`config.mk`:
```
export PLATFORM = asap7
export DESIGN_NAME = exu_bjp_resolve
export DESIGN_NICKNAME = d
export VERILOG_FILES = /design/src/rtl/exu_bjp_resolve.sv
export SDC_FILE = /design/constraint.sdc
export NUM_CORES = 1
export LEC_CHECK = 0
export BUFFER_PORTS_ARGS = -buffer_cell BUFx2_ASAP7_75t_R
export CAP_MARGIN = 10
export CORE_AREA = 1 1 15.3 15.5
export CORNER = BC
export DETAILED_ROUTE_END_ITERATION = 12
export DIE_AREA = 0 0 16.3 16.5
export PLACE_DENSITY = 0.57
export SLEW_MARGIN = 30
export SYNTH_ARGS = -nofsm -noshare
export SYNTH_HDL_FRONTEND = slang
export SYNTH_SLANG_ARGS = --single-unit
```
`constraint.sdc`:
```
# times in ps, capacitances in fF
create_clock -name clk -period 250 [get_ports clk]
set_clock_uncertainty 5 [all_clocks]
set_input_delay 12.5 -clock clk [delete_from_list [all_inputs] [get_ports clk]]
set_output_delay 12.5 -clock clk [all_outputs]
set_load 3 [all_outputs]
```
`src/rtl/exu_bjp_resolve.sv`:
```
// Branch/jump resolution: compares the IFU static prediction with the
// ALU outcome, raises a held flush with the corrected PC on a mispredict,
// hands a commit token to the commit stage and keeps saturating statistics.
module exu_bjp_resolve #(
    parameter int PC_SIZE = 32,
    parameter int CNT_W   = 16
) (
    input  logic               clk,
    input  logic               rst,
    input  logic               bjp_i_valid,
    output logic               bjp_i_ready,
    input  logic [PC_SIZE-1:0] bjp_i_pc,
    input  logic               bjp_i_ilen32,
    input  logic               bjp_i_jal,
    input  logic               bjp_i_jalr,
    input  logic               bjp_i_bxx,
    input  logic               bjp_i_cmp_res,
    input  logic [PC_SIZE-1:0] bjp_i_tgt_pc,
    input  logic               bjp_i_prdt_taken,
    input  logic [PC_SIZE-1:0] bjp_i_prdt_pc,
    output logic               flush_req,
    output logic [PC_SIZE-1:0] flush_pc,
    input  logic               flush_ack,
    output logic               cmt_o_valid,
    output logic               cmt_o_mispred,
    input  logic               cmt_o_ready,
    input  logic               stat_clr,
    output logic [CNT_W-1:0]   bjp_cnt,
    output logic [CNT_W-1:0]   mispred_cnt
);

    typedef enum logic {
        S_IDLE = 1'b0,
        S_BUSY = 1'b1
    } state_t;

    // Counter increment that sticks at all-ones instead of wrapping.
    function automatic logic [CNT_W-1:0] sat_inc(input logic [CNT_W-1:0] v);
        return (&v) ? v : v + CNT_W'(1);
    endfunction

    state_t             state_q;
    state_t             state_d;
    logic               cmt_pend_q;
    logic               cmt_pend_d;
    logic               fl_pend_q;
    logic               fl_pend_d;

    logic               accept;
    logic               act_taken;
    logic               mispred;
    logic [PC_SIZE-1:0] tgt_al;
    logic [PC_SIZE-1:0] seq_inc;
    logic [PC_SIZE-1:0] seq_pc;
    logic [PC_SIZE-1:0] corr_pc;

    logic               mispred_p1;
    logic [PC_SIZE-1:0] flush_pc_p1;
    logic [CNT_W-1:0]   bjp_cnt_q;
    logic [CNT_W-1:0]   mispred_cnt_q;

    assign bjp_i_ready = (state_q == S_IDLE);
    assign accept      = bjp_i_valid & bjp_i_ready;

    // Resolve the outcome and the corrected fetch PC from the presented fields.
    always_comb begin
        act_taken = bjp_i_jal | bjp_i_jalr | (bjp_i_bxx & bjp_i_cmp_res);
        tgt_al    = {bjp_i_tgt_pc[PC_SIZE-1:1], 1'b0};
        // Sequential PC wraps silently at the top of the address space.
        seq_inc   = bjp_i_ilen32 ? PC_SIZE'(4) : PC_SIZE'(2);
        seq_pc    = bjp_i_pc + seq_inc;
        corr_pc   = act_taken ? tgt_al : seq_pc;
        mispred   = (act_taken != bjp_i_prdt_taken) |
                    (act_taken & bjp_i_prdt_taken & (tgt_al != bjp_i_prdt_pc));
    end

    // Next-state logic: IDLE accepts one instruction, BUSY waits for both
    // the commit and (if needed) the flush handshake in any order.
    always_comb begin
        state_d    = state_q;
        cmt_pend_d = cmt_pend_q;
        fl_pend_d  = fl_pend_q;
        case (state_q)
            S_IDLE: begin
                if (accept) begin
                    state_d    = S_BUSY;
                    cmt_pend_d = 1'b1;
                    fl_pend_d  = mispred;
                end
            end
            S_BUSY: begin
                if (cmt_pend_q & cmt_o_ready) cmt_pend_d = 1'b0;
                if (fl_pend_q & flush_ack)    fl_pend_d  = 1'b0;
                if (!cmt_pend_d && !fl_pend_d) state_d = S_IDLE;
            end
            default: state_d = S_IDLE;
        endcase
    end

    // State and pending-flag registers; reset drops any outstanding request.
    always_ff @(posedge clk or posedge rst) begin
        if (rst) begin
            state_q    <= S_IDLE;
            cmt_pend_q <= 1'b0;
            fl_pend_q  <= 1'b0;
        end else begin
            state_q    <= state_d;
            cmt_pend_q <= cmt_pend_d;
            fl_pend_q  <= fl_pend_d;
        end
    end

    // ---- stage p1: result captured on accept, held while BUSY ----
    // Capture mispredict flag and corrected PC so they stay stable during the handshake.
    always_ff @(posedge clk or posedge rst) begin
        if (rst) begin
            mispred_p1  <= 1'b0;
            flush_pc_p1 <= '0;
        end else if (accept) begin
            mispred_p1  <= mispred;
            flush_pc_p1 <= corr_pc;
        end
    end

    // Saturating statistics; a clear beats a coincident increment.
    always_ff @(posedge clk or posedge rst) begin
        if (rst) begin
            bjp_cnt_q     <= '0;
            mispred_cnt_q <= '0;
        end else if (stat_clr) begin
            bjp_cnt_q     <= '0;
            mispred_cnt_q <= '0;
        end else if (accept) begin
            bjp_cnt_q <= sat_inc(bjp_cnt_q);
            if (mispred) mispred_cnt_q <= sat_inc(mispred_cnt_q);
        end
    end

    assign cmt_o_valid   = cmt_pend_q;
    assign flush_req     = fl_pend_q;
    assign cmt_o_mispred = mispred_p1;
    assign flush_pc      = flush_pc_p1;
    assign bjp_cnt       = bjp_cnt_q;
    assign mispred_cnt   = mispred_cnt_q;

endmodule

```
Word level (Yosys, flattened, before mapping)
Index checks and enable logic that the tools add are counted.
Word-level totals
  word-level logic and storage cells: 54
  output and inout bits: 68
  input bits: 108
  bits in registers: 68
Cells by class
  bitwise logic cells: 10
  equal/unequal tests: 5
  multiplexer cells: 20
  reduce and logical (&&, ||, !) cells: 9
  add/sub/neg operators: 3
Operator list (count)
  $mux 16: 7
  $add 16x1->16 const B: 2
  $add 32x3->32: 1
  $mux 32: 1
  $ne 32x32->1: 1
  $reduce_and 16->1: 2
  $mux 1: 8
  $and 1x1->1: 6
  $pmux 1 s2: 3
  $ne 2x2->1 const B: 2
  $reduce_bool 2->1: 2
  $mux 3: 1
  $or 1x1->1: 3
  $reduce_and 3->1: 1
  $logic_not 1->1: 2
  $ne 2x1->1 const B: 1
  $reduce_and 2->1: 1
  $logic_and 1x1->1: 1
  $ne 1x1->1: 1
  $not 1->1: 1

Depth between registers and ports, before layout
Gate-level depths: netlist (run 1).
  depth in word-level cells: 8
  depth in mapped cells: 9
  mapped depth without buffers: 7

Least setup slack after synthesis (run 1)
OpenSTA, ideal clock, no wires.
  kind: reg-to-reg
  from: reg mispred_cnt_q[2], in the netlist mispred_cnt[2]
  to: reg mispred_cnt_q[6], in the netlist mispred_cnt[6]
  setup slack: 7.8 ps
  data arrival time: 222.5 ps
  stages on the path, launching flop included: 8
  period minus slack after synthesis: 242.2 ps
  data required time: 230.4 ps
  buffers on the path: 0
  cells stage by stage: DFFASRHQNx1 OR5x1 OR5x1 OR3x2 AND4x2 OA211x2 XNOR2x1 AND2x2
On the way
  word-level cells in the longest chain between the ends: 5
  elaborated cells on any way between the ends: 8
  classes of those cells: add/sub: 1; eq/ne: 1; mux: 4; reduce/logical: 2
RTL lines
  from (decl): line 60  | logic [CNT_W-1:0] mispred_cnt_q;
  from (signal assigned): line 135  | if (mispred) mispred_cnt_q <= sat_inc(mispred_cnt_q);
  $add 16x1->16: line 39  | return (&v) ? v : v + CNT_W'(1);
  $mux 16: line 39
  $mux 16: line 135
  $mux 16: line 133  | end else if (accept) begin
  $mux 16: line 130  | end else if (stat_clr) begin
Several ways; a longest one is shown, not always the timed one. The select of a mux whose other input is x is not followed.
A chain may end at the register's enable or synchronous reset.

Final worst setup path (run 1)
  from: reg mispred_cnt_q[0], in the netlist mispred_cnt[0]
  to: reg mispred_cnt_q[9], in the netlist mispred_cnt[9]
Same word-level chain as after synthesis.

==> results.yml, run 1 <==
synth:
  ys_top_cells_by_count: "INVx1 (96), DFFASRHQNx1 (68), AND3x1 (37)"
  synth_area_leader_cell: "DFFASRHQNx1"
  synth_most_common_cell: "INVx1"
  syn_area_per_cell_um2: 0.131
  yosys_warnings: 1
  async_flop_share: 1.00
  synth_area_leaders: "DFFASRHQNx1 (37%), XNOR2x2 (6.4%), INVx1 (6.0%)"
  syn_inst: 535
  netlist_area_um2: 69.9
  yosysSeqAreaShare: 0.369
  synth_top_area_share: 0.369
  synth-seq-cells: 68
  synthFlopType: "DFFASRHQNx1"
  synth_cell_types: 37
clock_tree:
  clock_sinks: 68
  cts_tree: "built"
  cts_root_buffer: "BUFx4"
  h-tree-depth: 3
  path_clk_slew_ps: 20
  cts-buffers-inserted: 9
  clkLatencyLatePin_ps: 49
  cts_max_path_buffers: 2
  cts_repair_resize_count: 0
drt:
  ant_nets: 0
  wl_per_cell_um: 2.04
  vias: 6293
  drc: 0
  wirelength_mm: 1.98
  via_per_inst: 6.49
  dr.pass1.iters: 4
  drt_iter0_markers: 85
floorplanning:
  core_um2: 204
  initial_core_util: 0.343
  dieArea_um2: 269
  fp.dieW_um: 16.3
  pin_count: 176
  die_height_um: 16.5
  core.rowCount: 53
placed_design:
  dp_cells: 883
  dp_hpwl_mm: 1.55
  gp_congestion: 0.576
  place.port_buffers: 174
layout:
  layout.nets: 967
  syn2layout_area_growth_pct: 37.5
  fillers: 1114
  final_layout_size_suffix_gt1_frac: 0.491
  fin_util: 0.471
  diodes: 0
  instances_no_fill: 970
worst_setup_path:
  crit_fanout: 5
  startpoint_type: "flip-flop"
  path_common_cell: "OR5x1"
  cp_slowest_cell: "DFFASRHQNx1"
  path_cells: "OR5x1 > OR5x1 > OR3x2 > AND4x2 > OA211x2 > NOR2x1 > OA21x2"
  reg2reg_slack_ps: 9
  critPathCaptureType: "flip-flop"
  crit_type: "flip-flop to flip-flop"
  crit_required_ps: 278
  path_depth: 7
  crit_family: "simple AND/OR/NAND/NOR gates"
  worstPathArrival_ps: 270
  reg2reg_depth: 7
  worst-path-buf-inv: 0
  worst_path_largest_cell_delay_ps: 48
global_route:
  grt_max_degree: 39
  grt_pass1_vias: 6213
  grt_pass1_wl_mm: 3.06
  grt-ovfl-total: 0
  grt_usage: 0.0905
pwr:
  power.density_nw_per_um2: 17400
  power.internal_uw: 1050
  power_frac_seq: 0.322
  peakVddDrop_mv: 5.01
  p_comb_frac: 0.486
  switchingPower_uw: 629
  power_leakage_uw: 0.0537
  p_sw_frac: 0.376
  clock_power_share: 0.192
outcome:
  run_status: "complete, no violations"
sta:
  finalHoldViolCount: 0
  fmax_mhz: 4150
  rsz0062_at_grt: "false"
  relSlewSlack: 0.629
  tns_ps: 0
  setup_viol: 0
  max_slew.worst_pin.slew_ps: 119
  slew_viol_final: 0
  period_share: 0.965
  fin_crit_ps: 241
hold_path:
  hold_path_class: "input pin to async pin"
job:
  max_cap_violations: 0
## routing by layer
layer	routed length, um	vias to the layer above	GRT usage
M3	951	400	0.186
M5	89	0	0.0295
M6	0	0	0
M4	218	95	0.0390
M1	-	2398	-
M7	0	-	0
M2	719	3400	0.187
## through the flow
stage	worst slack [ps]	total power (uW)	hold WS, ps	instance area (um2)
after floorplan	7.84	1040	11.9	72.8
after global placement	7.13	1280	25.8	89.1
after detailed placement	5.15	1280	25.7	89.1
after CTS	1.47	1680	1.44	96.0
after global routing	3.68	1740	0.936	96.2
final	8.85	1670	2.47	96.2
## power by group through the flow
stage	Sequential [uW]	Clock [uW]	Combinational, uW
after floorplan	547	0	496
after global placement	547	0	732
final	539	321	814
after detailed placement	548	0	734
after CTS	539	327	817
after global routing	544	340	851
## registers in the layout (all words and copies together) (netlist names)
name           cells
cmt_o_mispred      1
state_q            1
mispred_cnt       16
cmt_o_valid        1
flush_pc          32
flush_req          1
bjp_cnt           16
## tightest hold or removal path: cells and delay by family
| family | cells | cell delay [ps] |
|---|---|---|
| buffers and inverters | 4 | 70 |
## cells by family after synthesis
| group | after synthesis | synth area share |
|---|---|---|
| DFF | 68 | 0.369 |
| buffers and inverters | 119 | 0.0845 |
| and+or+nand+nor | 170 | 0.230 |
| AOI/OAI and AO/OA | 128 | 0.204 |
| other | 1 | 0.000626 |
| xor gates and xnor gates | 49 | 0.113 |
## what timing repair did
action	in CTS	in global routing
hold buffers	68	0
hold endpoints to repair	67	0
pin swaps	0	3
setup buffers	1	2
endpoints found under the setup margin	1	2
cloned	0	0
## cell type report
type	count	area (um2)	share of cell area
clock inverters	4	0.350	0.00364
inverters	96	4.21	0.0438
well taps	106	3.09	0.0321
clock buffers	12	1.50	0.0156
multi-input cells	347	38.2	0.397
repair buffers	269	20.1	0.209
tie cells	68	2.97	0.0309
flip-flops and latches	68	25.8	0.268
## cell usage in the layout, fill, tap and decap left out, types with 26 or more instances in the layout
| cell type | instances |
|---|---|
| TIEHIx1 | 68 |
| AND3x1 | 37 |
| BUFx2 | 242 |
| OA21x2 | 31 |
| BUFx3 | 26 |
| XNOR2x2 | 28 |
| NAND2x1 | 31 |
| DFFASRHQNx1 | 68 |
| AO21x1 | 33 |
| INVx1 | 95 |
## final timing paths
| check | startpoint | end |
|---|---|---|
| min in group clk | flush_ack | flush_req |
| setup / recovery | mispred_cnt[0] | mispred_cnt[9] |
| max in group asynchronous | rst | flush_pc[30] |
| setup reg to reg | mispred_cnt[0] | mispred_cnt[9] |
| hold reg to reg | flush_pc[13] | flush_pc[13] |
| hold / removal | rst | bjp_cnt[8] |
Note: power is estimated with default switching activity, not from simulation.
==> inputs of run 2 (changes only) <==
Settings changed: ABC_AREA from default to 1, CORE_AREA 1 1 15.3 15.5 to 1 1 17.2 17.4, DIE_AREA 0 0 16.3 16.5 to 0 0 18.2 18.4, GPL_TIMING_DRIVEN from default to 0, PLACE_DENSITY 0.57 to 0.55.
==> run 2 against run 1 <==
  * Non-clock buffer count up 60
  * Count of clock-buffer cells in the layout is 1 lower
  * Critical path depth rose by 5
  * Fmax rose by 0.25%
  * Synthesized area grew 29%
  * Global-route usage shrank 0.78 points
  * Routed wire length increased by 13%
  * Worst hold slack worse by 0.44 ps
  * Sequential power up 8.7%
  * Critical path type unchanged
  * Largest cell class unchanged
  * Highest routed layer unchanged
==> results.yml, run 2 <==
layout:
  fin_area_um2: 121
  syn2layout_area_growth_pct: 34.7
  diodes: 0
  most-common-layout-cells: "BUFx2 (318), INVx1 (116), NAND2x1 (89)"
  final_layout_size_suffix_gt1_frac: 0.435
  final_common_cell: "BUFx2"
  fin_util: 0.464
  largest_reg_flops: 32
  layout.nets: 1204
global_route:
  grt-ovfl-total: 0
  grt_max_degree: 22
  grt_pass1_wl_mm: 3.54
  grt_pass1_vias: 7185
  grt_usage: 0.0827
clock_tree:
  cts_tree: "built"
  cts_root_buffer: "BUFx4"
  clock_sinks: 68
  cts_max_path_buffers: 2
  h-tree-depth: 3
  clkLatencyLatePin_ps: 48
  path_clk_slew_ps: 19
  cts-buffers-inserted: 9
sta:
  fin_worst_hold_slack_ps: 2.03
  finalHoldViolCount: 0
  relSlewSlack: 0.718
  setup_viol: 0
  period_share: 0.962
  fin_crit_ps: 241
  slew_viol_final: 0
  max_slew.worst_pin.slew_ps: 90.2
  fmax_mhz: 4160
  rsz0062_at_grt: "false"
worst_setup_path:
  startpoint_type: "flip-flop"
  critPathCaptureType: "flip-flop"
  crit_fanout: 10
  crit_required_ps: 279
  worstPathArrival_ps: 269
  crit_type: "flip-flop to flip-flop"
floorplanning:
  initial_core_util: 0.344
  pin_count: 176
  core.rowCount: 60
  dieArea_um2: 335
  die_height_um: 18.4
  fp.dieW_um: 18.2
  core_um2: 262
synth:
  synth_area_leader_cell: "DFFASRHQNx1"
  netlist_area_um2: 90.0
  synth-seq-cells: 68
  synth_most_common_cell: "INVx1"
  synthXorXnorAreaFrac: 0.102
  synth_area_leaders: "DFFASRHQNx1 (29%), OAI21x1 (9.1%), NAND2x1 (8.6%)"
  synth_cell_types: 31
  syn_area_per_cell_um2: 0.126
  synth_compound_area_frac: 0.208
  yosys_warnings: 1
  synth_top_area_share: 0.286
  synthFlopType: "DFFASRHQNx1"
  synthAdderAreaFrac: 0
  ys_top_cells_by_count: "INVx1 (117), NAND2x1 (89), NOR2x1 (71)"
  synth_comb_area_leader: "simple AND/OR/NAND/NOR gates"
  synth-simple-area-share: 0.320
  yosysSeqAreaShare: 0.286
  syn_inst: 713
  async_flop_share: 1.00
pwr:
  power.internal_uw: 1140
  power_frac_seq: 0.299
  switchingPower_uw: 817
  peakVddDrop_mv: 6.01
  p_comb_frac: 0.543
  clock_power_share: 0.158
  p_total_uw: 1960
  power.density_nw_per_um2: 16200
  power_leakage_uw: 0.0653
  p_sw_frac: 0.417
drt:
  wl_per_cell_um: 1.83
  drt_iter0_markers: 63
  vias: 7233
  dr.pass1.iters: 4
  drc: 0
  ant_nets: 0
  via_per_inst: 5.92
  wirelength_mm: 2.24
placed_design:
  dp_hpwl_mm: 1.78
  gp_congestion: 0.538
  place.port_buffers: 174
  dpl_cell_area_um2: 110
outcome:
  run_status: "complete, no violations"
job:
  max_cap_violations: 0
hold_path:
  hold_path_class: "input pin to flip-flop"
run 2: cell count changes in the layout (fill, tap and decap cells not counted), moves of 14 or more:
cell and change:
OA211x2 -15, NAND3x1 +21, XOR2x2 +14, OAI21x1 +61, AND3x1 -16, AOI21x1 +20
INVx1 +21, NOR2x1 +63, BUFx2 +76, NAND2x1 +58, BUFx3 -22
run 2: final timing paths:
check	from	to	slack (ps)	depth (start not counted)
worst max-delay path	mispred_cnt[0]	mispred_cnt[4]	9	12
worst min-delay path	bjp_i_pc[3]	flush_pc[3]	2	5
worst max register to register	mispred_cnt[0]	mispred_cnt[4]	9	12
worst min register to register	mispred_cnt[14]	mispred_cnt[14]	33	1
max in group asynchronous	rst	flush_pc[21]	172	8
min in group asynchronous	rst	flush_pc[0]	8	6
run 2: area by class of cell:
cell class	instances	area, um2
well taps	120	3.50
tie cells	68	2.97
multi-input cells	498	56.8
flip-flops and latches	68	25.8
clock inverters	5	0.408
fillers	1490	140
repair buffers	305	22.9
clock buffers	11	1.33
inverters	122	5.42
plain buffers	24	2.08
run 2: timing repair:
action / 4_1_cts / 5_1_grt
hold endpoints to repair: 65 / 0
pin swaps: 1 / 0
endpoints found under the setup margin: 8 / 3
resized for setup: 0 / 1
gates cloned: 0 / 0
setup buffers: 1 / 0
hold buffers: 127 / 0
run 2: cell families (layout without fill, tap and decap cells):
kind of cell / count (synthesis) / in the layout
compound gates: 166 / 166
xor+xnor: 57 / 57
buf+inv: 146 / 467
flops: 68 / 68
other cells: 1 / 68
simple gates: 275 / 275
run 2: power by group through the flow:
stage	sequential (uW)	clock, uW	combinational [uW]
after global placement	597	0	917
after floorplan	589	0	652
after detailed placement	594	0	925
after global routing	592	327	1120
final	586	309	1070
after CTS	586	316	1070
run 2: critical path: stages (launching register included):
cell         delay, ps
DFFASRHQNx1         44
BUFx6f              17
NOR2x2              10
NAND2x2             14
NOR2x2              15
NAND2x2             13
NOR2x2              13
NAND2x2             19
NOR2x2              13
NAND2x2             15
BUFx6f              21
NAND3x1             10
AOI21x1             10
run 2: through the flow:
stage / worst slack [ps] / instances / setup TNS, ps
after detailed placement: -4.98 / 1077 / -33.8
after global routing: 0.693 / 1221 / 0
after CTS: 7.81 / 1221 / 0
final: 9.45 / 1221 / 0
after global placement: -4.68 / 1074 / -30.9
after floorplan: 13.2 / 780 / 0
run 2: routing by layer:
layer,global-route usage,wire length (um),vias to the layer above
M6,0,0,0
M3,0.167,1080,292
M5,0.0328,120,0
M2,0.181,874,3871
M4,0.0233,159,109
M7,0,0,-
M1,-,-,2961
==> inputs of run 3 (changes only) <==
Settings changed: CTS_BUF_LIST from default to BUFx8_ASAP7_75t_R.
==> run 3 against run 2 <==
  * Fmax up 0.30%
  * Power fell by 0.57%
  * Setup slack better by 0.71 ps
  * Highest routed layer unchanged
  * Worst hold slack worse by 0.20 ps
==> results.yml, run 3 (same netlist as run 2, synthesis figures left out) <==
global_route:
  grt_use_m4: 0.0232
  grt.busiest_layer: "M2"
  grt_pass1_vias: 6886
  grt_max_degree: 22
  use_m3: 0.161
  grt_usage: 0.0808
  grt_pass1_wl_mm: 3.44
  grt-ovfl-total: 0
  grt_use_m2: 0.179
clock_tree:
  cts_max_path_buffers: 2
  path_clk_slew_ps: 12
  cts_tree: "built"
  clkLatencyLatePin_ps: 41
  h-tree-depth: 3
  clock_sinks: 68
  cts_root_buffer: "BUFx8"
  cts-buffers-inserted: 9
floorplanning:
  die_height_um: 18.4
  pin_count: 176
  fp.dieW_um: 18.2
  initial_core_util: 0.344
  core.rowCount: 60
  core_um2: 262
  dieArea_um2: 335
layout:
  fillers: 1479
  most-common-layout-cells: "BUFx2 (264), INVx1 (116), NAND2x1 (89)"
  fin_util: 0.450
  instances_no_fill: 1167
  final_layout_size_suffix_gt1_frac: 0.406
  diodes: 0
  syn2layout_area_growth_pct: 30.9
  largest_reg_flops: 32
  final_common_cell: "BUFx2"
  layout.nets: 1150
sta:
  finalHoldViolCount: 0
  fmax_mhz: 4170
  fin_crit_ps: 240
  fin_worst_hold_slack_ps: 1.83
  setup_viol: 0
  period_share: 0.959
  relSlewSlack: 0.721
  slew_viol_final: 0
  max_slew.worst_pin.slew_ps: 89.3
  rsz0062_at_grt: "false"
drt:
  ant_nets: 0
  wl_per_cell_um: 1.88
  via_per_inst: 6.03
  drc: 0
  wirelength_mm: 2.20
  dr.pass1.iters: 4
  vias: 7038
  drt_iter0_markers: 47
worst_setup_path:
  reg2reg_slack_ps: 10
  critPathCaptureType: "flip-flop"
  r2r-end: "mispred_cnt[9]"
  cp_slowest_cell: "DFFASRHQNx1"
  startpoint: "mispred_cnt[0]"
  timing.rr.start: "mispred_cnt[0]"
  path_cells: "BUFx6f > NOR2x2 > NAND2x2 > NOR2x2 > NAND2x2 > NOR2x2 > NAND2x2 > NOR2x2 > NAND2x2 > BUFx6f > NAND3x1 > AOI21x1"
  crit_required_ps: 271
  startpoint_type: "flip-flop"
  crit_fanout: 10
  reg2reg_depth: 12
  crit_end: "mispred_cnt[9]"
  worst_path_largest_cell_delay_ps: 42
  worstPathArrival_ps: 261
  crit_type: "flip-flop to flip-flop"
pwr:
  power_leakage_uw: 0.0630
  peakVddDrop_mv: 5.62
  power.density_nw_per_um2: 16500
placed_design:
  dp_hpwl_mm: 1.78
  place.port_buffers: 174
  gp_congestion: 0.538
  dp_cells: 1077
hold_path:
  hold_path_class: "input pin to flip-flop"
outcome:
  run_status: "complete, no violations"
job:
  max_cap_violations: 0
[run 3: where the power goes]
part	internal [uW]	switching, uW	total, uW
clock	193	173	366
sequential	508	80.3	588
combinational	442	553	995
total	1140	807	1950
[run 3: worst min-delay path by stage]
stage	start	endpoint	slack [ps]	cells past startpoint
2_1_floorplan	bjp_i_tgt_pc[17]	flush_pc[17]	10	2
3_3_place_gp	bjp_i_tgt_pc[17]	flush_pc[17]	26	3
3_5_place_dp	rst	bjp_cnt[3]	17	2
4_1_cts	cmt_o_ready	state_q	0.3	4
5_1_grt	cmt_o_ready	state_q	0.3	4
6_report	cmt_o_ready	state_q	2	4
[run 3: what timing repair did]
action                                  4_1_cts  5_1_grt
endpoints found under the hold margin        63        0
pin swaps                                     1        0
endpoints found under the setup margin        8        4
hold buffers                                 73        0
resized for setup                             0        1
setup buffers                                 1        0
[run 3: critical path: cells and delay by family, from the launching register on]
kind            cells  cell delay [ps]
flops               1               42
simple gates        9              121
buf+inv             2               38
compound gates      1               10
[run 3: routing by layer]
metal | wire, um | vias to the layer above | part of all wire
M7 | 0 | - | 0
M6 | 0 | 0 | 0
M5 | 120 | 0 | 0.055
M4 | 153 | 108 | 0.070
M3 | 1050 | 292 | 0.48
M2 | 874 | 3785 | 0.40
M1 | - | 2853 | -
[run 3: area by class of cell]
class                           instances  area [um2]  share of cell area
Clock inverter                          6       0.467             0.00396
Inverter                              122        5.42              0.0460
Multi-Input combinational cell        498        56.8               0.482
Tie cell                               68        2.97              0.0252
Sequential cell                        68        25.8               0.219
Tap cell                              120        3.50              0.0297
Clock buffer                           10        1.75              0.0149
Timing Repair Buffer                  251        19.0               0.161
Buffer                                 24        2.08              0.0177
[run 3: stage by stage]
stage / total power [uW] / setup TNS, ps / instance area (um2) / worst slack [ps]
6_report: 1950 / 0 / 118 / 10.2
5_1_grt: 2020 / 0 / 118 / 1.21
4_1_cts: 1960 / 0 / 118 / 8.77
3_5_place_dp: 1520 / -33.8 / 110 / -4.98
3_3_place_gp: 1510 / -30.9 / 109 / -4.68
2_1_floorplan: 1240 / 0 / 92.9 / 13.2
